## config.mk

```make
export PLATFORM = asap7
export DESIGN_NAME = ram16k_burst_ctrl
export DESIGN_NICKNAME = d
export VERILOG_FILES = /design/src/rtl/ram_ctrl_pkg.sv /design/src/rtl/ram16k_burst_ctrl.sv
export SDC_FILE = /design/constraint.sdc
export NUM_CORES = 1
export LEC_CHECK = 0
export BUFFER_PORTS_ARGS = -buffer_cell BUFx2_ASAP7_75t_R
export CAP_MARGIN = 5
export CORE_AREA = 1 1 10 10.2
export CORNER = WC
export CTS_CLUSTER_SIZE = 10
export DETAILED_ROUTE_END_ITERATION = 12
export DIE_AREA = 0 0 11 11.2
export PLACE_DENSITY_LB_ADDON = 0.15
export SKIP_CTS_REPAIR_TIMING = 1
export SLEW_MARGIN = 20
export SYNTH_ARGS = -nofsm -noshare
export SYNTH_HDL_FRONTEND = slang
export SYNTH_SLANG_ARGS = --single-unit
```

## constraint.sdc

```tcl
# times in ps, capacitances in fF
create_clock -name clk -period 513 [get_ports clk]
set_input_delay 51.3 -clock clk [delete_from_list [all_inputs] [get_ports clk]]
set_output_delay 51.3 -clock clk [all_outputs]
set_load 3 [all_outputs]
```

## src/rtl/ram_ctrl_pkg.sv

```systemverilog
// Shared constants and state encoding for the 16K x 16 RAM burst sequencer.
// CLEAR exists only when CLEAR_CMD_EN is defined.
package ram_ctrl_pkg;

   localparam int unsigned ADDR_W = 14;
   localparam int unsigned DATA_W = 16;

   typedef enum logic [1:0] {
      IDLE  = 2'd0,
      WRITE = 2'd1,
      READ  = 2'd2
`ifdef CLEAR_CMD_EN
      ,
      CLEAR = 2'd3
`endif
   } state_e;

endpackage : ram_ctrl_pkg

```

## src/rtl/ram16k_burst_ctrl.sv

```systemverilog
// Burst sequencer for the 16K x 16 RAM: one word per cycle, wrapping address, valid/ready streams.
// Optional CLEAR_CMD_EN adds a cmd_clr input that zero-fills a burst without using the write stream.
module ram16k_burst_ctrl #(
   parameter int unsigned LEN_W  = 14,
   parameter int unsigned ADDR_W = ram_ctrl_pkg::ADDR_W,
   parameter int unsigned DATA_W = ram_ctrl_pkg::DATA_W
) (
   input  logic              clk,
   input  logic              rst_n,
   input  logic              cmd_valid,
   output logic              cmd_ready,
   input  logic              cmd_rw,
`ifdef CLEAR_CMD_EN
   input  logic              cmd_clr,
`endif
   input  logic [ADDR_W-1:0] cmd_addr,
   input  logic [LEN_W-1:0]  cmd_len,
   input  logic              wr_valid,
   output logic              wr_ready,
   input  logic [DATA_W-1:0] wr_data,
   output logic              rd_valid,
   input  logic              rd_ready,
   output logic [DATA_W-1:0] rd_data,
   output logic              busy,
   output logic              ram_en,
   output logic              ram_rw,
   output logic [ADDR_W-1:0] ram_address,
   output logic [DATA_W-1:0] ram_in,
   input  logic [DATA_W-1:0] ram_out
);

   import ram_ctrl_pkg::*;

   state_e              state_q, state_d;
   logic [ADDR_W-1:0]   addr_q, addr_d;
   logic [LEN_W-1:0]    remain_q, remain_d;
   logic                rd_valid_q, rd_valid_d;
   logic [DATA_W-1:0]   rd_data_q, rd_data_d;
   logic                advance;

   always_comb begin
      state_d     = state_q;
      addr_d      = addr_q;
      remain_d    = remain_q;
      rd_valid_d  = rd_valid_q;
      rd_data_d   = rd_data_q;
      advance     = 1'b0;
      cmd_ready   = 1'b0;
      wr_ready    = 1'b0;
      ram_en      = 1'b0;
      ram_rw      = 1'b0;
      ram_in      = '0;

      // A taken read word frees the slot; a capture below may refill it in the same cycle.
      if (rd_valid_q && rd_ready) begin
         rd_valid_d = 1'b0;
      end

      case (state_q)
         IDLE: begin
            cmd_ready = 1'b1;
            if (cmd_valid) begin
               addr_d   = cmd_addr;
               remain_d = cmd_len;
`ifdef CLEAR_CMD_EN
               if (cmd_clr) begin
                  state_d = CLEAR;
               end else
`endif
               if (cmd_rw) begin
                  state_d = WRITE;
               end else begin
                  state_d = READ;
               end
            end
         end

         WRITE: begin
            wr_ready = 1'b1;
            ram_en   = wr_valid;
            ram_rw   = wr_valid;
            ram_in   = wr_data;
            advance  = wr_valid;
         end

         READ: begin
            ram_en = 1'b1;
            if (!rd_valid_q || rd_ready) begin
               rd_data_d  = ram_out;
               rd_valid_d = 1'b1;
               advance    = 1'b1;
            end
         end

`ifdef CLEAR_CMD_EN
         CLEAR: begin
            ram_en  = 1'b1;
            ram_rw  = 1'b1;
            advance = 1'b1;
         end
`endif

         default: begin
            state_d = IDLE;
         end
      endcase

      if (advance) begin
         addr_d   = addr_q + ADDR_W'(1);
         remain_d = remain_q - LEN_W'(1);
         if (remain_q == '0) begin
            state_d = IDLE;
         end
      end
   end

   always_ff @(posedge clk or negedge rst_n) begin
      if (!rst_n) begin
         state_q    <= IDLE;
         addr_q     <= '0;
         remain_q   <= '0;
         rd_valid_q <= 1'b0;
         rd_data_q  <= '0;
      end else begin
         state_q    <= state_d;
         addr_q     <= addr_d;
         remain_q   <= remain_d;
         rd_valid_q <= rd_valid_d;
         rd_data_q  <= rd_data_d;
      end
   end

   assign ram_address = addr_q;
   assign busy        = (state_q != IDLE);
   assign rd_valid    = rd_valid_q;
   assign rd_data     = rd_data_q;

endmodule : ram16k_burst_ctrl

```

==> flow_summary.yaml, run 1 <==
outcome:
  status: "completed"
placement:
  dp.cells: 509
  gp_congestion: 0.525
  port_buffers: 117
  dpl.hpwl_um: 703
cts:
  cts_buffer_depth: 2
  cts_tree: "done"
  cts_root_buf: "BUFx2"
  cts_sinks: 47
  cts_buffers: 5
  cts_htree_levels: 2
  clk_latency_ps: 84
  cts.clk_slew.worst_paths_ps: 70
final_layout:
  final_nets: 535
  layout-drive-gt1-share_pct: 42.6
  nFillCells: 504
  antenna_cells: 0
  final_cell_mix: "149 x BUFx2, 47 x DFFASRHQNx1, 47 x TIEHIx1"
  area_growth_pct: 33.8
  layoutNonFillerInstCount: 536
  mostFrequentLayoutCell: "BUFx2"
hold_path:
  min_path_cells: 3
  hold_path_startpoint: "cmd_addr[12]"
  hold_class: "input pin to flop"
  min_to: "ram_address[12]$_DFFE_PN0P_"
setup_path:
  r2r_start: "state_q[0]$_DFF_PN0_"
  regToRegSetupSlack_ps: 57
  required_ps: 574
  critPathKind: "flop to flop"
  arrival_ps: 517
  critPathMaxFanout: 8
  worst_setup_path_end_kind: "flop"
  r2r-end: "ram_address[1]$_DFFE_PN0P_"
  r2r_cells: 5
  start_kind: "flop"
pwr:
  p_leak_nw: 505
  peakVddDrop_mv: 2.95
  p_per_area_nw_per_um2: 9900
synth:
  synth_seq_cells: 47
  synth_top_cell_area_share_pct: 44.9
  synth_top_area_cell: "DFFASRHQNx1"
  syn_area_um2: 39.7
  yosysSeqAreaShare_pct: 44.9
  yosysWarnings: 1
  yosysUniqueCellTypes: 35
  avgSynthCellArea_um2: 0.138
  synth_top_cells_by_area: "DFFASRHQNx1 45%, AO21x1 8.2%, AND3x1 5.5%"
  synth_cells: 288
routing:
  drtIter0Drc: 101
  antenna_left: 0
  drc: 0
  dr.pass1.iters: 4
  drt_wl_total_um: 916
  vias_per_cell: 6.42
  routedWlPerCell_um: 1.71
  vias: 3442
timing:
  fin_tns_setup_ps: 0
  worst_pin_slew_ps: 235
  rsz0062_at_grt: "no"
  finClkSkew_ps: 9.98
  clock.fmax_mhz: 2190
  holdWs_ps: 8.16
  layout_min_cycle_time_ps: 456
  hold_violations: 0
  setup_viol: 0
  drv_slew: 0
  period_share_pct: 88.8
  slew_headroom_pct: 26.7
run:
  max_cap_viol_count: 0
floorplanning:
  core-area_um2: 79.9
  num_rows: 33
  die_x_um: 11
  fp.dieArea_um2: 123
  dieHeight_um: 11.2
  ios: 118
  start_util_pct: 49.7
global_routing:
  grt_remaining_overflow: 0
  grt_pass1_wl_mm: 1.46
  grt_usage_pct: 9.06
  grt_pass1_vias: 3275
  grt_max_degree: 34
## routing by layer
layer | routed length [um] | global-route usage [%] | share of wire, %
M5 | 56 | 4.12 | 6.1
M7 | 0 | 0 | 0
M6 | 0 | 0 | 0
M2 | 306 | 18.8 | 33
M4 | 115 | 4.06 | 13
M3 | 438 | 17.7 | 48
## critical path, stage by stage, from the launching register on
cell	delay (ps)
DFFASRHQNx1	144
OR3x2	80
INVx2	26
OR3x1	88
OA21x2	57
OA211x2	37
## registers in the layout, indices dropped and copies added, names as in the netlist
| name | cells |
|---|---|
| ram_address | 14 |
| rd_data | 16 |
| rd_valid | 1 |
| remain_q | 14 |
| state_q | 2 |
## where the power goes
| part | switching [mW] | leakage, nW | internal, mW | total, mW |
|---|---|---|---|---|
| combinational | 0.170 | 387 | 0.142 | 0.312 |
| sequential | 0.0323 | 110 | 0.144 | 0.176 |
| clock | 0.0273 | 7.78 | 0.0108 | 0.0380 |
## cell type report
type                    count  area [um^2]  area share [%]
inverters                  49         2.20            4.15
repair buffers            145         10.6            20.0
clock inverters             2        0.146           0.275
tie cells                  47         2.06            3.87
clock buffers               6        0.437           0.824
well taps                  66         1.92            3.62
flip-flops and latches     47         17.8            33.6
multi-input cells         174         17.9            33.7
## stage by stage
stage	area, um^2	setup WS, ps	total power [mW]	util, %
global route	53.1	43.0	0.549	66.5
CTS	51.7	59.3	0.526	64.7
global placement	51.1	74.8	0.485	64.0
floorplan	41.7	85.3	0.426	-
detailed placement	51.1	66.8	0.489	64.0
finish	53.1	57.4	0.526	66.5
## kinds of logic (layout without fill, tap and decap cells)
family,count (synthesis),after routing,synth area share [%]
flip-flops,47,47,44.9
AO/OA/AOI/OAI,83,83,23.7
other,1,47,0.110
AND/OR/NAND/NOR,91,91,21.5
buffers and inverters,66,202,9.85
## synth_stat cells, drive strengths merged
cell type and count:
AND2 21, AND3 25, AND4 5, AND5 2, AO21 38, AO221 10, AO222 2, AO32 9
AOI21 2, AOI211 4, AOI221 1, BUF 17, DFFASRHQN 47, INV 49, NAND2 6, NAND3 2
NOR2 12, OA21 3, OA211 5, OA222 1, OAI21 6, OAI22 2, OR2 7, OR3 9
OR4 2, TIEHI 1
## how the worst max path moves through the flow
stage,from,to,slack [ps],cells past startpoint
floorplan,state_q[0]$_DFF_PN0_,ram_address[1]$_DFFE_PN0P_,85,7
detailed placement,state_q[0]$_DFF_PN0_,ram_address[1]$_DFFE_PN0P_,67,5
global route,state_q[0]$_DFF_PN0_,ram_in[11],43,4
finish,state_q[0]$_DFF_PN0_,ram_address[1]$_DFFE_PN0P_,57,5
global placement,state_q[0]$_DFF_PN0_,ram_address[1]$_DFFE_PN0P_,75,5
CTS,state_q[0]$_DFF_PN0_,ram_address[1]$_DFFE_PN0P_,59,5
(Power assumes the default switching activity.)
==> run 2: changes to the inputs <==
Settings changed: CORE_AREA 1 1 10 10.2 to 1.5 1.5 10.5 10.7, DIE_AREA 0 0 11 11.2 to 0 0 12 12.2, PLACE_DENSITY_LB_ADDON 0.15 to 0.25, SETUP_SLACK_MARGIN set to 2.0.
==> run 2 against run 1 <==
Maximum frequency decreased by 4.6%. Final cell count decreased by 0.56%. Global-route usage decreased by 1.1 points. Sequential cell count unchanged. Sequential power about the same. Via count decreased by 1.2%. Register-to-register slack got worse by 22 ps. Largest cell class unchanged. Highest routed layer unchanged.
==> flow_summary.yaml, run 2 (same netlist as run 1, synthesis figures left out) <==
final_layout:
  layout-drive-gt1-share_pct: 42.2
  nFillCells: 459
  final_nets: 532
  final_cell_mix: "146 x BUFx2, 47 x DFFASRHQNx1, 47 x TIEHIx1"
  mostFrequentLayoutCell: "BUFx2"
  layoutNonFillerInstCount: 533
  antenna_cells: 0
  final_cell_area_um2: 52.9
  largest_reg_flops: 16
  area_growth_pct: 33.2
timing:
  period_share_pct: 93.0
  drv_slew: 0
  rsz0062_at_grt: "no"
  setup_viol: 0
  slew_headroom_pct: 29.8
  worst_pin_slew_ps: 225
  layout_min_cycle_time_ps: 477
  hold_violations: 0
  fin_tns_setup_ps: 0
  clock.fmax_mhz: 2090
  finClkSkew_ps: 8.95
global_routing:
  grt_max_degree: 33
  grt_usage_pct: 8.01
  grt_pass1_vias: 3084
  grt_pass1_wl_mm: 1.55
  grt_remaining_overflow: 0
cts:
  cts_sinks: 47
  clk_latency_ps: 85
  cts_htree_levels: 2
  cts_root_buf: "BUFx2"
  cts_buffer_depth: 2
  cts_buffers: 5
  cts.clk_slew.worst_paths_ps: 67
  cts_tree: "done"
placement:
  dpl.hpwl_um: 764
  post_dp_cell_area_um2: 51.1
  dp.cells: 508
  port_buffers: 117
  gp_congestion: 0.534
floorplanning:
  fp.dieArea_um2: 146
  core-area_um2: 79.9
  ios: 118
  start_util_pct: 49.7
  num_rows: 33
  die_x_um: 12
  dieHeight_um: 12.2
pwr:
  p_clk_share_pct: 7.2
  switching_power_uw: 229
  p_per_area_nw_per_um2: 9940
  p_leak_nw: 502
  peakVddDrop_mv: 2.91
  total_power_uw: 525
  comb_power_share_pct: 59.2
  p_int_uw: 295
  switching_share_pct: 43.7
  sequentialPowerShare_pct: 33.6
setup_path:
  crit_chain: "INVx2, OR3x2, INVx2, OR3x1, OA21x2, OA211x2"
  crit_start: "state_q[1]$_DFF_PN0_"
  regToRegSetupSlack_ps: 36
  critPathMaxFanout: 9
  r2r_cells: 6
  worst_setup_path_end_kind: "flop"
  critPathKind: "flop to flop"
  start_kind: "flop"
  arrival_ps: 536
  slowest_stage: "DFFASRHQNx1"
  r2r_start: "state_q[1]$_DFF_PN0_"
  required_ps: 572
  cpPeakStageDelay_ps: 140
  r2r-end: "ram_address[1]$_DFFE_PN0P_"
  crit_top_cell: "INVx2"
routing:
  antenna_left: 0
  drt_wl_total_um: 986
  wl_m2_um: 339
  wl_m3_um: 449
  vias_per_cell: 6.38
  dr.pass1.iters: 4
  drc: 0
  routedWlPerCell_um: 1.85
  drtIter0Drc: 100
  top_layer: "M5"
  wl_m4_um: 118
  vias: 3402
hold_path:
  min_path_cells: 3
  hold_path_startpoint: "ram_out[15]"
  min_to: "rd_data[15]$_DFFE_PN0P_"
  hold_class: "input pin to flop"
run:
  max_cap_viol_count: 0
outcome:
  status: "completed"
-- run 2: area by class of cell --
type / count / area (um^2) / share of cell area [%]
Clock buffer: 6 / 0.437 / 0.827
Clock inverter: 2 / 0.146 / 0.276
Inverter: 49 / 2.20 / 4.16
Multi-Input combinational cell: 174 / 17.9 / 33.9
Sequential cell: 47 / 17.8 / 33.7
Tap cell: 66 / 1.92 / 3.64
Tie cell: 47 / 2.06 / 3.89
Timing Repair Buffer: 142 / 10.4 / 19.6
-- run 2: worst max-delay path, delay by kind of cell, from the launching register on --
| kind | cells | cell delay, ps |
|---|---|---|
| AOI/OAI and AO/OA | 2 | 92 |
| DFF | 1 | 140 |
| and+or+nand+nor | 2 | 157 |
| buffers and inverters | 2 | 62 |
-- run 2: worst max path at each step --
stage,to,slack [ps],cells past startpoint
after floorplan,ram_address[1]$_DFFE_PN0P_,85,7
after global placement,ram_address[1]$_DFFE_PN0P_,54,6
after detailed placement,ram_address[1]$_DFFE_PN0P_,46,6
after CTS,ram_en,34,5
after global routing,ram_en,13,5
final,ram_address[1]$_DFFE_PN0P_,36,6
-- run 2: metal layers --
layer | global-route usage [%] | vias up
M7 | 0 | -
M6 | 0 | 0
M5 | 3.84 | 0
M4 | 3.64 | 72
M3 | 15.2 | 259
M2 | 16.8 | 1767
M1 | - | 1304
-- run 2: through the flow --
step | setup slack [ps] | utilization (%) | hold WS (ps)
final | 35.7 | 66.2 | 6.86
after global routing | 12.7 | 66.2 | 0.206
after CTS | 34.2 | 64.7 | -13.1
after detailed placement | 46.5 | 63.9 | 92.7
after global placement | 54.2 | 63.9 | 92.3
after floorplan | 85.3 | - | 23.1
-- run 2: power groups by stage --
| stage | sequential [mW] | clock, mW | combinational, mW |
|---|---|---|---|
| after floorplan | 0.173 | 0 | 0.253 |
| after global placement | 0.178 | 0 | 0.307 |
| after detailed placement | 0.179 | 0 | 0.310 |
| after CTS | 0.176 | 0.0380 | 0.312 |
| after global routing | 0.180 | 0.0405 | 0.328 |
| final | 0.177 | 0.0376 | 0.311 |
==> run 3: changes to the inputs <==
Settings changed: CORE_AREA 1.5 1.5 10.5 10.7 to 1.5 1.5 10.6 10.8, DIE_AREA 0 0 12 12.2 to 0 0 12.1 12.3.
==> run 3 against run 2 <==
Sequential share of layout area is essentially flat. Setup slack gained 19 ps. Core utilization shrank 2.6 points. Combinational power is essentially flat. Power shrank 0.11%. Clock power shrank 6.9%. Clock skew grew 0.16 ps. Sequential power is essentially flat. Non-clock buffer count grew 1. Critical path depth is the same. Global-route usage shrank 0.32 points. Highest routed layer unchanged.
==> flow_summary.yaml, run 3 (same netlist as run 1, synthesis figures left out) <==
outcome:
  status: "completed"
timing:
  setup_viol: 0
  drv_slew: 0
  rsz0062_at_grt: "no"
  period_share_pct: 89.3
  worst_pin_slew_ps: 192
  hold_violations: 0
  clock.fmax_mhz: 2180
  layout_setup_ws_ps: 55.1
  layout_min_cycle_time_ps: 458
  slew_headroom_pct: 40.1
  finClkSkew_ps: 9.11
  fin_tns_setup_ps: 0
pwr:
  comb_power_share_pct: 59.8
  p_clk_share_pct: 6.7
  switching_power_uw: 229
  sequentialPowerShare_pct: 33.5
  peakVddDrop_mv: 2.63
  p_leak_nw: 502
  p_int_uw: 295
  p_per_area_nw_per_um2: 9910
  switching_share_pct: 43.7
setup_path:
  critPathKind: "flop to flop"
  critPathMaxFanout: 8
  r2r-end: "ram_address[1]$_DFFE_PN0P_"
  required_ps: 570
  start_kind: "flop"
  regToRegSetupSlack_ps: 55
  r2r_start: "state_q[1]$_DFF_PN0_"
  r2r_cells: 6
  worst_setup_path_end_kind: "flop"
  arrival_ps: 515
routing:
  drtIter0Drc: 142
  drt_wl_total_um: 978
  vias: 3443
  antenna_left: 0
  routedWlPerCell_um: 1.83
  vias_per_cell: 6.44
  dr.pass1.iters: 3
  drc: 0
placement:
  gp_congestion: 0.544
  place_ws_ps: 65.8
  dpl.hpwl_um: 772
  port_buffers: 117
cts:
  cts_buffer_depth: 2
  cts_tree: "done"
  cts.clk_slew.worst_paths_ps: 63
  cts_sinks: 47
  cts_htree_levels: 2
  cts_root_buf: "BUFx2"
  cts_buffers: 5
  clk_latency_ps: 82
final_layout:
  mostFrequentLayoutCell: "BUFx2"
  final_util_pct: 63.6
  largest_reg_flops: 16
  layout-drive-gt1-share_pct: 42.2
  antenna_cells: 0
  final_cell_mix: "147 x BUFx2, 47 x DFFASRHQNx1, 47 x TIEHIx1"
  final_nets: 533
  area_growth_pct: 33.4
  seqCellArea_um2: 17.8
  multi_input_area_um2: 17.9
  nFillCells: 470
floorplanning:
  dieHeight_um: 12.3
  start_util_pct: 47.7
  fp.dieArea_um2: 149
  core-area_um2: 83.3
  die_x_um: 12.1
  ios: 118
  num_rows: 34
global_routing:
  grt_pass1_wl_mm: 1.51
  grt_usage_pct: 7.70
  grt_max_degree: 29
  grt_remaining_overflow: 0
  grt_pass1_vias: 3181
hold_path:
  min_path_cells: 3
  hold_class: "input pin to flop"
  min_to: "ram_address[11]$_DFFE_PN0P_"
  hold_path_startpoint: "cmd_addr[11]"
run:
  max_cap_viol_count: 0
==> run 3: cell count changes in the layout (fill, tap and decap cells not counted), sizes merged <==
cell	before	now
INV	51	50
BUF	148	149
==> run 3: critical path, stage by stage (launching register included) <==
cell,delay (ps)
DFFASRHQNx1,124
INVx2,31
OR3x2,71
INVx2,27
OR3x1,87
OA21x2,56
OA211x2,37
==> run 3: per-stage QoR <==
step	power, mW	std cells	cell area, um^2	hold slack (ps)
final	0.525	535	52.9	12.4
after floorplan	0.426	334	41.7	23.1
after global routing	0.546	535	52.9	7.72
after detailed placement	0.490	511	51.2	92.7
after CTS	0.525	518	51.7	-9.97
after global placement	0.486	511	51.2	91.5
==> run 3: worst max-delay path by stage <==
stage / startpoint / to / slack [ps] / cells after the start
2_1_floorplan: state_q[0]$_DFF_PN0_ / ram_address[1]$_DFFE_PN0P_ / 85 / 7
3_5_place_dp: state_q[1]$_DFF_PN0_ / ram_address[1]$_DFFE_PN0P_ / 66 / 6
5_1_grt: state_q[1]$_DFF_PN0_ / ram_address[1]$_DFFE_PN0P_ / 43 / 6
6_report: state_q[1]$_DFF_PN0_ / ram_address[1]$_DFFE_PN0P_ / 55 / 6
4_1_cts: state_q[1]$_DFF_PN0_ / ram_address[1]$_DFFE_PN0P_ / 58 / 6
3_3_place_gp: state_q[1]$_DFF_PN0_ / ram_address[1]$_DFFE_PN0P_ / 74 / 6
==> run 3: area by class of cell <==
class	instances	share of cell area, %
clock buffers	6	0.826
clock inverters	1	0.138
multi-input cells	174	33.8
tie cells	47	3.88
repair buffers	143	19.7
flip-flops and latches	47	33.7
inverters	49	4.16
well taps	68	3.75
==> run 3: power groups by stage <==
stage / logic (mW) / clock network, mW / registers, mW
3_3_place_gp: 0.309 / 0 / 0.177
2_1_floorplan: 0.253 / 0 / 0.173
5_1_grt: 0.330 / 0.0378 / 0.179
3_5_place_dp: 0.313 / 0 / 0.178
4_1_cts: 0.313 / 0.0358 / 0.176
6_report: 0.314 / 0.0350 / 0.176
==> run 3: routing by layer <==
metal | share of wire (%) | vias to the layer above | track usage [%] | wire (um)
M4 | 11 | 79 | 2.57 | 106
M2 | 34 | 1799 | 16.3 | 335
M6 | 0 | 0 | 0 | 0
M1 | - | 1305 | - | -
M7 | 0 | - | 0 | 0
M3 | 48 | 260 | 15.7 | 466
M5 | 7.2 | 0 | 2.96 | 70
